$ cat config.mk
export PLATFORM = ihp-sg13g2
export DESIGN_NAME = vga_ctrl
export DESIGN_NICKNAME = d
export VERILOG_FILES = /design/src/rtl/vga_ctrl.sv
export SDC_FILE = /design/constraint.sdc
export NUM_CORES = 1
export LEC_CHECK = 0
export ABC_AREA = 1
export BUFFER_PORTS_ARGS = -buffer_cell sg13g2_buf_2
export CORE_MARGIN = 20
export CORE_UTILIZATION = 50
export CTS_BUF_LIST = sg13g2_buf_8
export DETAILED_ROUTE_END_ITERATION = 7
export GPL_TIMING_DRIVEN = 0
export PLACE_DENSITY = 0.83
export SLEW_MARGIN = 20
export SYNTH_ARGS = -nofsm -noshare
export SYNTH_HDL_FRONTEND = slang
export SYNTH_SLANG_ARGS = --single-unit
$ cat constraint.sdc
create_clock -name vga_clk -period 1.3 [get_ports vga_clk]
set_input_delay 0.13 -clock vga_clk [delete_from_list [all_inputs] [get_ports vga_clk]]
set_output_delay 0.13 -clock vga_clk [all_outputs]
set_load 0.02 [all_outputs]
$ cat src/rtl/vga_ctrl.sv
// vga_ctrl: 640x480@60 Hz VGA timing, pixel request and video gating (optional VGA_BORDER_EN white frame).
// Latency: pix_x/pix_y combinational from counters; sync/valid/frame_start registered 1 clk, rgb follows pix_data.
// Backpressure: none; free-running raster, the pattern source must answer every request one clock later.
module vga_ctrl #(
    parameter int H_SYNC   = 96,
    parameter int H_BACK   = 48,
    parameter int H_VALID  = 640,
    parameter int H_FRONT  = 16,
    parameter int V_SYNC   = 2,
    parameter int V_BACK   = 33,
    parameter int V_VALID  = 480,
    parameter int V_FRONT  = 10,
    parameter int SYNC_POL = 0
) (
    input  logic        vga_clk,
    input  logic        sys_rst_n,
    input  logic [15:0] pix_data,
    output logic [9:0]  pix_x,
    output logic [9:0]  pix_y,
    output logic        hsync,
    output logic        vsync,
    output logic        rgb_valid,
    output logic [15:0] rgb,
    output logic        frame_start
);

    localparam logic [9:0] H_LAST  = 10'(H_SYNC + H_BACK + H_VALID + H_FRONT - 1);
    localparam logic [9:0] V_LAST  = 10'(V_SYNC + V_BACK + V_VALID + V_FRONT - 1);
    localparam logic [9:0] H_BEG   = 10'(H_SYNC + H_BACK);
    localparam logic [9:0] H_END   = 10'(H_SYNC + H_BACK + H_VALID - 1);
    localparam logic [9:0] V_BEG   = 10'(V_SYNC + V_BACK);
    localparam logic [9:0] V_END   = 10'(V_SYNC + V_BACK + V_VALID - 1);
    localparam logic [9:0] H_SYNC_W = 10'(H_SYNC);
    localparam logic [9:0] V_SYNC_W = 10'(V_SYNC);
    localparam logic       SYNC_ACT = (SYNC_POL != 0);

    logic [9:0] cnt_h_q, cnt_h_d;
    logic [9:0] cnt_v_q, cnt_v_d;
    logic       in_win;
    logic       hsync_d, vsync_d, active_d, fs_d;
    logic       hsync_q, vsync_q, active_q, fs_q;

    // Raster counters: horizontal wraps every line, vertical advances on the last pixel of a line.
    always_comb begin
        cnt_h_d = (cnt_h_q == H_LAST) ? 10'd0 : cnt_h_q + 10'd1;
        cnt_v_d = cnt_v_q;
        if (cnt_h_q == H_LAST) begin
            cnt_v_d = (cnt_v_q == V_LAST) ? 10'd0 : cnt_v_q + 10'd1;
        end
    end

    // Counter state; reset restarts the raster at the top-left of the sync region.
    always_ff @(posedge vga_clk or negedge sys_rst_n) begin
        if (!sys_rst_n) begin
            cnt_h_q <= 10'd0;
            cnt_v_q <= 10'd0;
        end else begin
            cnt_h_q <= cnt_h_d;
            cnt_v_q <= cnt_v_d;
        end
    end

    // Pixel request and decode of the current raster position.
    always_comb begin
        in_win   = (cnt_h_q >= H_BEG) && (cnt_h_q <= H_END) &&
                   (cnt_v_q >= V_BEG) && (cnt_v_q <= V_END);
        pix_x    = in_win ? (cnt_h_q - H_BEG) : 10'h3FF;
        pix_y    = in_win ? (cnt_v_q - V_BEG) : 10'h3FF;
        hsync_d  = (cnt_h_q < H_SYNC_W);
        vsync_d  = (cnt_v_q < V_SYNC_W);
        active_d = in_win;
        fs_d     = (cnt_h_q == 10'd0) && (cnt_v_q == 10'd0);
    end

    // Decode stage delayed by one clock so syncs line up with the returned pix_data.
    always_ff @(posedge vga_clk or negedge sys_rst_n) begin
        if (!sys_rst_n) begin
            hsync_q  <= 1'b0;
            vsync_q  <= 1'b0;
            active_q <= 1'b0;
            fs_q     <= 1'b0;
        end else begin
            hsync_q  <= hsync_d;
            vsync_q  <= vsync_d;
            active_q <= active_d;
            fs_q     <= fs_d;
        end
    end

    assign hsync       = hsync_q ? SYNC_ACT : ~SYNC_ACT;
    assign vsync       = vsync_q ? SYNC_ACT : ~SYNC_ACT;
    assign rgb_valid   = active_q;
    assign frame_start = fs_q;

`ifdef VGA_BORDER_EN
    logic [9:0] pix_x_q, pix_y_q;
    logic       on_edge;

    // Coordinates of the pixel whose data is arriving now, for the border test.
    always_ff @(posedge vga_clk or negedge sys_rst_n) begin
        if (!sys_rst_n) begin
            pix_x_q <= 10'h3FF;
            pix_y_q <= 10'h3FF;
        end else begin
            pix_x_q <= pix_x;
            pix_y_q <= pix_y;
        end
    end

    // White outline on the outermost active pixels replaces the pattern there.
    always_comb begin
        on_edge = (pix_x_q == 10'd0) || (pix_x_q == 10'(H_VALID - 1)) ||
                  (pix_y_q == 10'd0) || (pix_y_q == 10'(V_VALID - 1));
        rgb     = 16'h0000;
        if (active_q) begin
            rgb = on_edge ? 16'hFFFF : pix_data;
        end
    end
`else
    // Blank video outside the active window.
    always_comb begin
        rgb = active_q ? pix_data : 16'h0000;
    end
`endif

endmodule

==> summary.md, run 1 <==
| Metric | Value |
|---|---|
| DRC viols | 0 |
| Worst R2R Setup Slack | 0.04 ns |
| RSZ-0062 raised after global routing | true |
| Die H | around 110 microns |
| F_max | approximately 0.70 GHz |
| Required time worst endpoint | 1.17 ns |
| DRT iter0 DRCs | ~300 |
| Distinct cells, synth | 23 |
| Core Rows | 18 |
| Largest net degree at the start of global routing | 9 |
| Metal3 wire len | 3660 microns |
| Post-Route WL | between 9000 and 10000 microns |
| Crit. Startpoint | cnt_v_q[2] |
| First-pass GRT wire length | approximately 11000 microns |
| Critical Path Fanout Max | 8 |
| Vias in the first global route | about 1700 |
| Max IR drop VDD | ~5600 uV |
| RR Startpoint | cnt_h_q[8] |
| Final Cycle Share | 1.10 |
| Core area | 5000 sq um |
| FF+latch count, synth | 24 |
| Register area share after synthesis | 0.434 |
| # port buffers | 57 |
| Gate Count Post-Synth | around 210 |
| Switch share | 0.135 |
| Max incr delay on CP | 0.20 ns |
| Share of cells above drive strength 1 | 0.342 |
| Drt via density | just under 6 |
| Post-route setup slack | -0.133 ns |
| Num CTS Buffers | 5 |
| DIE WIDTH | approximately 110 microns |
| Placed cell area | 3280 sq um |
| Stages on worst setup path | 9 |
| Sinks on Clock Net | 24 |
| Status | complete, but fails checks |
| LEAKAGE | about 94 nW |
| Setup TNS | -1.95 ns |
| Final hold violations | 0 |
| Total congestion overflow | 0 |
| Max Slew Vio Count | 0 |
| Final instance area | 4160 sq um |
| I/O Pins | 58 |
| Comb pwr share | 0.021 |
| P_sw | ~0.00020 W |
| Root Buffer | buf_8 |
| Synth warnings | 1 |
| Wl on Metal2 | about 4400 microns |
| Sequential share of power | 0.663 |
| Worst setup path end | pix_x[8] |
| Ant diodes | 0 |
| Worst min path class | flop to flop |
| Clock buffer depth | 2 |
| Number of max-fanout violations in the final report | 0 |
| Max_cap viols | 0 |
| CP Capture Type | output port |
| CTS tree | done |
| Int Pwr | 0.00128 W |
| Worst-margin pin slew | approximately 0.27 ns |
| Worst Path Arrival | roughly 1.3 ns |
| Post-DP HPWL | between 4000 and 5000 microns |
| Synth top area cells | dfrbpq_1 43%, nand2_1 17%, inv_1 8.2% |
| Global Route Usage Sum | 0.0819 |
| # fillers | between 150 and 200 |
| CP dominant cell by count | buf_2 |
| Post-synth top area cell | dfrbpq_1 |
| Die ar. | between 10000 and 15000 sq um |
| Synthesized area | about 2700 sq um |
| Max-slew headroom at the worst pin | 0.891 |
| Clock slew at reported path FFs | 0.03 ns |
| Setup-failing EPs final | 20 |
| Metal4 wire length | between 1000 and 1500 microns |
| Post-Route Utilization | 0.832 |
| Violated checks | setup timing |
| Initial Util | 0.542 |
| Syn Area/Cell | roughly 13 sq um |
| Worst R2R End | cnt_v_q[9] |
| Total number of vias | about 2000 |
| CP bufs+invs | 3 |
| Routability cong. | 0.483 |
| Initial antenna violation count | 0 |
| Final Skew | between 0.003 and 0.004 ns |
| Syn_nets | roughly 230 |
| TAP cells | 0 |
| Cell area power density | around 360 nW/um^2 |
| Worst-skew pair later-pin latency | 0.15 ns |
| Synthesis-to-layout area growth | 53.4% |
| Worst Setup Path Type | flop to output port |
| DRT antenna net count | 0 |
| Clock share of power | 0.316 |
| Startpoint types | flop |
| Minimum clock period | 1.43 ns |
| Pre-CTS worst setup slack | -0.170 ns |
| H-tree Lvls | 2 |
| R2R cell count | 8 |
| Top cell type's share of synthesized area | 0.434 |
| Nets | around 360 |
| WL per Instance | about 27 microns |
| Crit path cell chain | nor2_2 -> nand3_1 -> nand2_2 -> nand4_1 -> nor2b_2 -> buf_2 -> buf_8 -> nand2_1 -> buf_2 |
| Pre-Repair DR Iteration Count | 4 |
| Top delay family on crit path | simple AND/OR/NAND/NOR gates |
| Crit-path slowest cell | dfrbpq_2 |
==> power by group through the flow <==
stage	clock network (W)	registers (W)	logic (W)
4_1_cts	0.000460	0.000980	0.0000300
2_1_floorplan	0	0.000987	0.0000000191
6_report	0.000467	0.000982	0.0000317
3_3_place_gp	0	0.000987	0.0000248
5_1_grt	0.000502	0.000981	0.0000336
3_5_place_dp	0	0.000987	0.0000299
==> what timing repair did <==
action | 4_1_cts | 5_1_grt
pin swaps | 11 | 13
cloned | 0 | 0
gates resized for setup | 25 | 37
setup endpoints to repair | 20 | 30
hold buffers | 0 | 0
setup buffers | 46 | 17
==> cell usage in the layout (no fill, tap or decap) <==
cell / Yosys / layout
buf_4: 0 / 1
nand2_1: 65 / 48
dfrbpq_1: 24 / 12
o21ai_1: 7 / 7
nor3_2: 1 / 2
xnor2_1: 13 / 13
nor2b_1: 8 / 8
nor3_1: 4 / 3
a22oi_1: 2 / 2
nor2_1: 17 / 12
nand4_1: 4 / 4
a21oi_2: 0 / 1
buf_8: 1 / 20
nand2_2: 1 / 18
nor2b_2: 1 / 1
nor2_2: 1 / 6
inv_2: 1 / 3
dfrbpq_2: 0 / 12
inv_1: 41 / 37
nand2b_1: 3 / 3
nor4_1: 2 / 2
a21oi_1: 5 / 4
inv_4: 0 / 2
xor2_1: 1 / 1
buf_1: 1 / 59
nand3_1: 8 / 8
buf_2: 2 / 50
==> state kept, by name, indices dropped and copies added (netlist names) <==
register     count
hsync_q          1
rgb_valid        1
vsync_q          1
frame_start      1
cnt_h_q         10
cnt_v_q         10
==> kinds of logic (layout without fill, tap and decap cells) <==
group | Yosys count | count (layout) | synth area share
xor+xnor | 14 | 14 | 0.0750
compound gates | 14 | 14 | 0.0482
flops | 24 | 24 | 0.434
simple gates | 115 | 115 | 0.340
buf+inv | 46 | 172 | 0.103
==> Yosys cell counts <==
library cell / number
buf_8: 1
a22oi_1: 2
nor2_2: 1
buf_1: 1
nand4_1: 4
inv_2: 1
nor3_2: 1
xnor2_1: 13
dfrbpq_1: 24
nor4_1: 2
buf_2: 2
nor3_1: 4
nor2b_2: 1
xor2_1: 1
a21oi_1: 5
nand2_2: 1
nand3_1: 8
nand2_1: 65
inv_1: 41
o21ai_1: 7
nor2b_1: 8
nand2b_1: 3
nor2_1: 17
==> area by class of cell <==
type | instances | area (sq um) | area share
Clock buffer | 5 | 118 | 0.0284
Timing Repair Buffer | 121 | 1200 | 0.289
Multi-Input combinational cell | 143 | 1350 | 0.324
Sequential cell | 24 | 1200 | 0.288
Buffer | 4 | 49.0 | 0.0118
Inverter | 42 | 245 | 0.0589
==> how the worst min path moves through the flow <==
stage | from | endpoint | slack [ns] | cells past startpoint
floorplan | sys_rst_n | cnt_h_q[0] | 0.23 | 0
global placement | cnt_h_q[3] | cnt_h_q[3] | 0.27 | 1
detailed placement | cnt_h_q[3] | cnt_h_q[3] | 0.27 | 1
CTS | cnt_h_q[3] | cnt_h_q[3] | 0.28 | 1
global route | cnt_h_q[3] | cnt_h_q[3] | 0.31 | 1
finish | cnt_h_q[3] | cnt_h_q[3] | 0.29 | 1
==> routing by layer <==
metal,share of wire,up-vias,GRT usage
Metal4,0.12,2,0.00833
Metal3,0.40,153,0.112
Metal1,-,919,-
Metal5,0.00077,-,0
Metal2,0.48,945,0.223
==> per-stage QoR <==
| stage | power [W] | hold slack, ns | std cells |
|---|---|---|---|
| finish | 0.00148 | 0.293 | 339 |
| detailed placement | 0.00102 | 0.274 | 278 |
| floorplan | 0.000987 | 0.227 | 213 |
| global route | 0.00152 | 0.308 | 339 |
| CTS | 0.00147 | 0.282 | 328 |
| global placement | 0.00101 | 0.270 | 270 |
No activity file was read; power rests on OpenSTA's default activity.
==> run 2: changes to the inputs <==
--- a/config.mk
+++ b/config.mk
@@ -9,7 +9,6 @@
 export BUFFER_PORTS_ARGS = -buffer_cell sg13g2_buf_2
 export CORE_MARGIN = 20
 export CORE_UTILIZATION = 50
-export CTS_BUF_LIST = sg13g2_buf_8
 export DETAILED_ROUTE_END_ITERATION = 7
 export GPL_TIMING_DRIVEN = 0
 export PLACE_DENSITY = 0.83
==> run 2 against run 1 <==
The flow still finishes with violations (setup timing). Maximum frequency is 3.0% lower. Utilization is 1.4 points lower. Non-clock buffer count is 4 lower. Wire length is 3.6% lower. Critical path depth is 2 higher. Combinational power hardly changed. Critical path type unchanged. Largest power group unchanged.
==> summary.md, run 2 (synthesized netlist as in run 1, its figures left out) <==
| Metric | Value |
|---|---|
| RSZ-0062 raised after global routing | true (unchanged) |
| Critical Path Fanout Max | 8 (unchanged) |
| Num CTS Buffers | 5 (unchanged) |
| Required time worst endpoint | 1.17 ns (about the same) |
| Clock buffer depth | 2 (unchanged) |
| Core area | 5000 sq um (unchanged) |
| Worst Setup Path Type | flop to output port (unchanged) |
| Core Rows | 18 (unchanged) |
| Die ar. | 12900 sq um (unchanged) |
| Setup-failing EPs final | 20 (unchanged) |
| LEAKAGE | 95.3 nW (was 94.2 nW) |
| DRT antenna net count | 0 (unchanged) |
| Share of cells above drive strength 1 | 0.355 (was 0.342) |
| Max-slew headroom at the worst pin | 0.888 (was 0.891) |
| Initial antenna violation count | 0 (unchanged) |
| Clock slew at reported path FFs | 0.04 ns (was 0.03 ns) |
| Most common cell after layout, fill and taps aside | buf_1 (unchanged) |
| # port buffers | 57 (unchanged) |
| Largest net degree at the start of global routing | 9 (unchanged) |
| Max Slew Vio Count | 0 (unchanged) |
| Startpoint types | flop (unchanged) |
| Post-Route WL | 8810 microns (was 9140 microns) |
| Routability cong. | 0.483 (unchanged) |
| Worst Path Arrival | 1.35 ns (was 1.30 ns) |
| CTS tree | done (unchanged) |
| F_max | 0.677 GHz (was 0.698 GHz) |
| Drt via density | 5.91 (was 5.96) |
| TAP cells | 0 (unchanged) |
| Worst-skew pair later-pin latency | 0.20 ns (was 0.15 ns) |
| Root Buffer | buf_4 (was buf_8) |
| Sinks on Clock Net | 24 (unchanged) |
| Total number of vias | 1980 (was 2019) |
| Design Power | 0.00131 W (was 0.00148 W) |
| Final hold violations | 0 (unchanged) |
| Global Route Usage Sum | 0.0877 (was 0.0819) |
| CP Capture Type | output port (unchanged) |
| Worst-margin pin slew | 0.280 ns (was 0.273 ns) |
| Die H | 114 microns (unchanged) |
| Status | complete, but fails checks (unchanged) |
| Post-DP HPWL | 4950 microns (unchanged) |
| Nets | 355 (was 359) |
| Max_cap viols | 0 (unchanged) |
| Vias in the first global route | 1763 (was 1687) |
| WL per Instance | 26.3 microns (was 27.0 microns) |
| Post-route setup slack | -0.177 ns (was -0.133 ns) |
| Minimum clock period | 1.48 ns (was 1.43 ns) |
| Max IR drop VDD | 3050 uV (was 5560 uV) |
| Crit path cell chain | nor2_2 -> buf_1 -> nand2_1 -> nand2_2 -> a22oi_1 -> nand2_1 -> nor2b_2 -> buf_2 -> buf_8 -> nand2_2 -> buf_8 (was nor2_2 -> nand3_1 -> nand2_2 -> nand4_1 -> nor2b_2 -> buf_2 -> buf_8 -> nand2_1 -> buf_2) |
| Initial Util | 0.542 (unchanged) |
| Number of max-fanout violations in the final report | 0 (unchanged) |
| Hold slack | 0.286 ns (was 0.293 ns) |
| DRC viols | 0 (unchanged) |
| DIE WIDTH | 114 microns (unchanged) |
| I/O Pins | 58 (unchanged) |
| Ant diodes | 0 (unchanged) |
| Pre-CTS worst setup slack | -0.170 ns (unchanged) |
| Synthesis-to-layout area growth | 50.8% (was 53.4%) |
| First-pass GRT wire length | 12300 microns (was 11400 microns) |
| Top Registers | cnt_h_q: 10 flops, cnt_v_q: 10 flops (unchanged) |
| Commonest non-fill, non-tap cells in the layout | 57 x buf_1, 49 x buf_2, 43 x nand2_1 (was 59 x buf_1, 50 x buf_2, 48 x nand2_1) |
| Final Skew | 0.00978 ns (was 0.00324 ns) |
| Max incr delay on CP | 0.20 ns (about the same) |
| H-tree Lvls | 2 (unchanged) |
| Crit-path slowest cell | dfrbpq_2 (unchanged) |
| DRT iter0 DRCs | 178 (was 304) |
| Worst min path class | flop to flop (unchanged) |
| Final Cycle Share | 1.14 (was 1.10) |
| Cell area power density | 321 nW/um^2 (was 356 nW/um^2) |
| Pre-Repair DR Iteration Count | 4 (unchanged) |
| Violated checks | setup timing (unchanged) |
| Setup TNS | -3.03 ns (was -1.95 ns) |
| Total congestion overflow | 0 (unchanged) |
==> run 2: cell count changes in the layout (fill, tap and decap cells not counted), sizes merged <==
cell,before,now
buf,130,126
==> run 2: power by group <==
| part | internal [W] | switching (W) |
|---|---|---|
| Clock | 0.000142 | 0.000162 |
| Combinational | 0.0000150 | 0.0000165 |
| Sequential | 0.000978 | 0 |
==> run 2: per-layer routing <==
metal | wire length (microns) | GRT usage
Metal2 | 4140 | 0.240
Metal3 | 3390 | 0.116
Metal4 | 1260 | 0.0129
Metal5 | 35 | 0
==> run 2: path summary, 6_finish.rpt <==
kind                                  from         end  slack (ns)  depth (start not counted)
worst max-delay path            cnt_h_q[5]    pix_y[8]       -0.18                         11
worst min-delay path            cnt_h_q[3]  cnt_h_q[3]        0.29                          1
worst max register to register  cnt_h_q[0]  cnt_v_q[9]           0                          7
worst min register to register  cnt_h_q[3]  cnt_h_q[3]        0.29                          1
max in group asynchronous        sys_rst_n  cnt_v_q[2]        0.73                          3
min in group asynchronous        sys_rst_n  cnt_v_q[9]        0.38                          3
==> run 2: final cells by class <==
class / instances / area, sq um
Inverter: 42 / 234
Clock buffer: 5 / 72.6
Buffer: 4 / 49.0
Fill cell: 177 / 911
Multi-Input combinational cell: 143 / 1370
Timing Repair Buffer: 117 / 1160
Sequential cell: 24 / 1200
==> run 2: what timing repair did <==
action | in CTS | in global routing
resized for setup | 46 | 19
endpoints found under the setup margin | 20 | 30
pin swaps | 9 | 9
setup buffers | 50 | 10
hold buffers | 0 | 0
==> run 2: worst max-delay path, delay by kind of cell, from the launching register on <==
family,cells,cell delay [ns]
AOI/OAI and AO/OA,1,0.10
buffers and inverters,4,0.40
DFF,1,0.20
and+or+nand+nor,6,0.45
==> run 2: through the flow <==
stage	util	area, sq um	cells
2_1_floorplan	-	2710	213
3_3_place_gp	0.646	3230	270
3_5_place_dp	0.657	3280	278
4_1_cts	0.782	3910	330
5_1_grt	0.818	4090	335
6_report	0.818	4090	335
==> run 3: changes to the inputs <==
--- a/config.mk
+++ b/config.mk
@@ -8,10 +8,11 @@
 export ABC_AREA = 1
 export BUFFER_PORTS_ARGS = -buffer_cell sg13g2_buf_2
 export CORE_MARGIN = 20
-export CORE_UTILIZATION = 50
+export CORE_UTILIZATION = 34
 export DETAILED_ROUTE_END_ITERATION = 7
 export GPL_TIMING_DRIVEN = 0
-export PLACE_DENSITY = 0.83
+export PLACE_DENSITY = 0.6
+export RECOVER_POWER = 100
 export SLEW_MARGIN = 20
 export SYNTH_ARGS = -nofsm -noshare
 export SYNTH_HDL_FRONTEND = slang
==> run 3 against run 2 <==
The run still ends with setup timing unresolved. Clock skew is 0.0042 ns lower. First-iteration DRC count is 58% lower. Sequential cell count stayed put. Wire length is 28% lower. Clock-buffer cell count stayed put. Die area is 29% higher. Power is 0.95% lower. Largest cell class unchanged.
==> summary.md, run 3 (synthesized netlist as in run 1, its figures left out) <==
| Metric | Value |
|---|---|
| Status | complete, but fails checks (unchanged) |
| Violated checks | setup timing (unchanged) |
| Finished Layout Cells | 326 (was 335) |
| Core area | 7380 sq um (was 5000 sq um) |
| Sinks on Clock Net | 24 (unchanged) |
| F_max | 0.741 GHz (was 0.677 GHz) |
| RSZ-0062 raised after global routing | true (unchanged) |
| Metal4 wire length | 75 microns (was 1260 microns) |
| DRT iter0 DRCs | 75 (was 178) |
| Worst Setup Path Type | flop to output port (unchanged) |
| Final hold violations | 0 (unchanged) |
| Vias in the first global route | 1633 (was 1763) |
| # port buffers | 57 (unchanged) |
| Max Slew Vio Count | 0 (unchanged) |
| Nets | 346 (was 355) |
| Die ar. | 16700 sq um (was 12900 sq um) |
| First-pass GRT wire length | 9660 microns (was 12300 microns) |
| Max_cap viols | 0 (unchanged) |
| Routability cong. | 0.481 (was 0.483) |
| Hold_buf cts | 0 (unchanged) |
| Clock slew at reported path FFs | 0.04 ns (about the same) |
| Ant diodes | 0 (unchanged) |
| Minimum clock period | 1.35 ns (was 1.48 ns) |
| Post-DP HPWL | 4700 microns (was 4950 microns) |
| Critical Path Fanout Max | 8 (unchanged) |
| CTS tree | done (unchanged) |
| CP Capture Type | output port (unchanged) |
| H-tree Lvls | 2 (unchanged) |
| Commonest non-fill, non-tap cells in the layout | 68 x buf_1, 47 x nand2_1, 39 x inv_1 (was 57 x buf_1, 49 x buf_2, 43 x nand2_1) |
| Post-route setup slack | -0.0487 ns (was -0.177 ns) |
| Design Power | 0.00130 W (was 0.00131 W) |
| DRT antenna net count | 0 (unchanged) |
| Most common cell after layout, fill and taps aside | buf_1 (unchanged) |
| Largest net degree at the start of global routing | 9 (unchanged) |
| Synthesis-to-layout area growth | 45.4% (was 50.8%) |
| TAP cells | 0 (unchanged) |
| Num CTS Buffers | 5 (unchanged) |
| Placed instance count | 277 (was 278) |
| Worst-skew pair later-pin latency | 0.20 ns (about the same) |
| Worst-margin pin slew | 0.244 ns (was 0.280 ns) |
| Root Buffer | buf_4 (unchanged) |
| Setup-failing EPs final | 19 (was 20) |
| Global Route Usage Sum | 0.0515 (was 0.0877) |
| # fillers | 451 (was 177) |
| Worst Path Arrival | 1.22 ns (was 1.35 ns) |
| LEAKAGE | 234 nW (was 95.3 nW) |
| Share of cells above drive strength 1 | 0.279 (was 0.355) |
| I/O Pins | 58 (unchanged) |
| Max-slew headroom at the worst pin | 0.903 (was 0.888) |
| Max IR drop VDD | 5070 uV (was 3050 uV) |
| Post-Route WL | 6310 microns (was 8810 microns) |
| Metal3 wire len | 2800 microns (was 3390 microns) |
| Wl on Metal2 | 3430 microns (was 4140 microns) |
| Cell area power density | 330 nW/um^2 (was 321 nW/um^2) |
| Final Cycle Share | 1.04 (was 1.14) |
| Worst min path class | flop to flop (unchanged) |
| Total number of vias | 1581 (was 1980) |
| Number of max-fanout violations in the final report | 0 (unchanged) |
| Startpoint types | flop (unchanged) |
| Clock buffer depth | 2 (unchanged) |
| Die H | 129 microns (was 114 microns) |
| Final Skew | 0.00556 ns (was 0.00978 ns) |
| Top Registers | cnt_h_q: 10 flops, cnt_v_q: 10 flops (unchanged) |
| Initial Util | 0.367 (was 0.542) |
| Core Rows | 22 (was 18) |
| Drt via density | 4.85 (was 5.91) |
| DRC viols | 0 (unchanged) |
| Required time worst endpoint | 1.17 ns (about the same) |
| Initial antenna violation count | 0 (unchanged) |
| DIE WIDTH | 129 microns (was 114 microns) |
| Total congestion overflow | 0 (unchanged) |
| Post-Route Utilization | 0.533 (was 0.818) |
| Pre-Repair DR Iteration Count | 4 (unchanged) |
| WL per Instance | 19.3 microns (was 26.3 microns) |
run 3: cell count changes in the layout (fill, tap and decap cells not counted), sizes merged:
cell  change
buf       -9
run 3: area by class of cell:
type | count | area, sq um | area share
sequential | 24 | 1200 | 0.304
timing repair buffer | 108 | 1050 | 0.266
buffer | 4 | 49.0 | 0.0124
clock buffer | 5 | 72.6 | 0.0184
multi-input combinational | 143 | 1330 | 0.339
inverter | 42 | 238 | 0.0603
run 3: path summary, 6_finish.rpt:
| kind | startpoint | end | slack (ns) | cells after the start |
|---|---|---|---|---|
| setup / recovery | cnt_h_q[4] | pix_y[0] | -0.05 | 9 |
| hold / removal | cnt_h_q[3] | cnt_h_q[3] | 0.29 | 1 |
| setup reg to reg | cnt_h_q[0] | cnt_v_q[9] | 0.04 | 7 |
| hold reg to reg | cnt_h_q[3] | cnt_h_q[3] | 0.29 | 1 |
| max in group asynchronous | sys_rst_n | cnt_v_q[8] | 0.68 | 3 |
| min in group asynchronous | sys_rst_n | cnt_v_q[9] | 0.31 | 2 |
run 3: critical path: stages, from the launching register on:
cell	delay, ns
dfrbpq_2	0.19
nor2_2	0.08
nand3_1	0.12
a22oi_1	0.12
nand2_1	0.08
nor2b_2	0.08
buf_2	0.11
buf_8	0.09
nand2_2	0.05
buf_2	0.10
run 3: metal layers:
| metal | part of all wire | global-route usage | vias to the layer above |
|---|---|---|---|
| Metal3 | 0.44 | 0.0852 | 15 |
| Metal5 | 0 | 0 | - |
| Metal2 | 0.54 | 0.125 | 673 |
| Metal1 | - | - | 893 |
| Metal4 | 0.012 | 0 | 0 |
run 3: repair_timing:
action / CTS / global route
gates resized for setup: 51 / 14
pin swaps: 10 / 10
setup endpoints to repair: 20 / 32
setup buffers: 36 / 13
run 3: metrics by stage:
stage,worst slack [ns],setup TNS [ns],hold WS [ns],instance area [sq um]
after global placement,-0.0470,-0.317,0.270,3230
final,-0.0487,-0.712,0.286,3940
after floorplan,0.209,0,0.227,2710
after detailed placement,-0.179,-2.57,0.276,3280
after CTS,-0.0409,-0.511,0.290,3830
after global routing,-0.171,-3.59,0.305,3940
run 3: power breakdown:
part           total [W]  internal (W)  switching, W
clock network   0.000296      0.000142      0.000154
logic          0.0000286     0.0000145     0.0000141
registers       0.000977      0.000977             0
total            0.00130       0.00113      0.000168
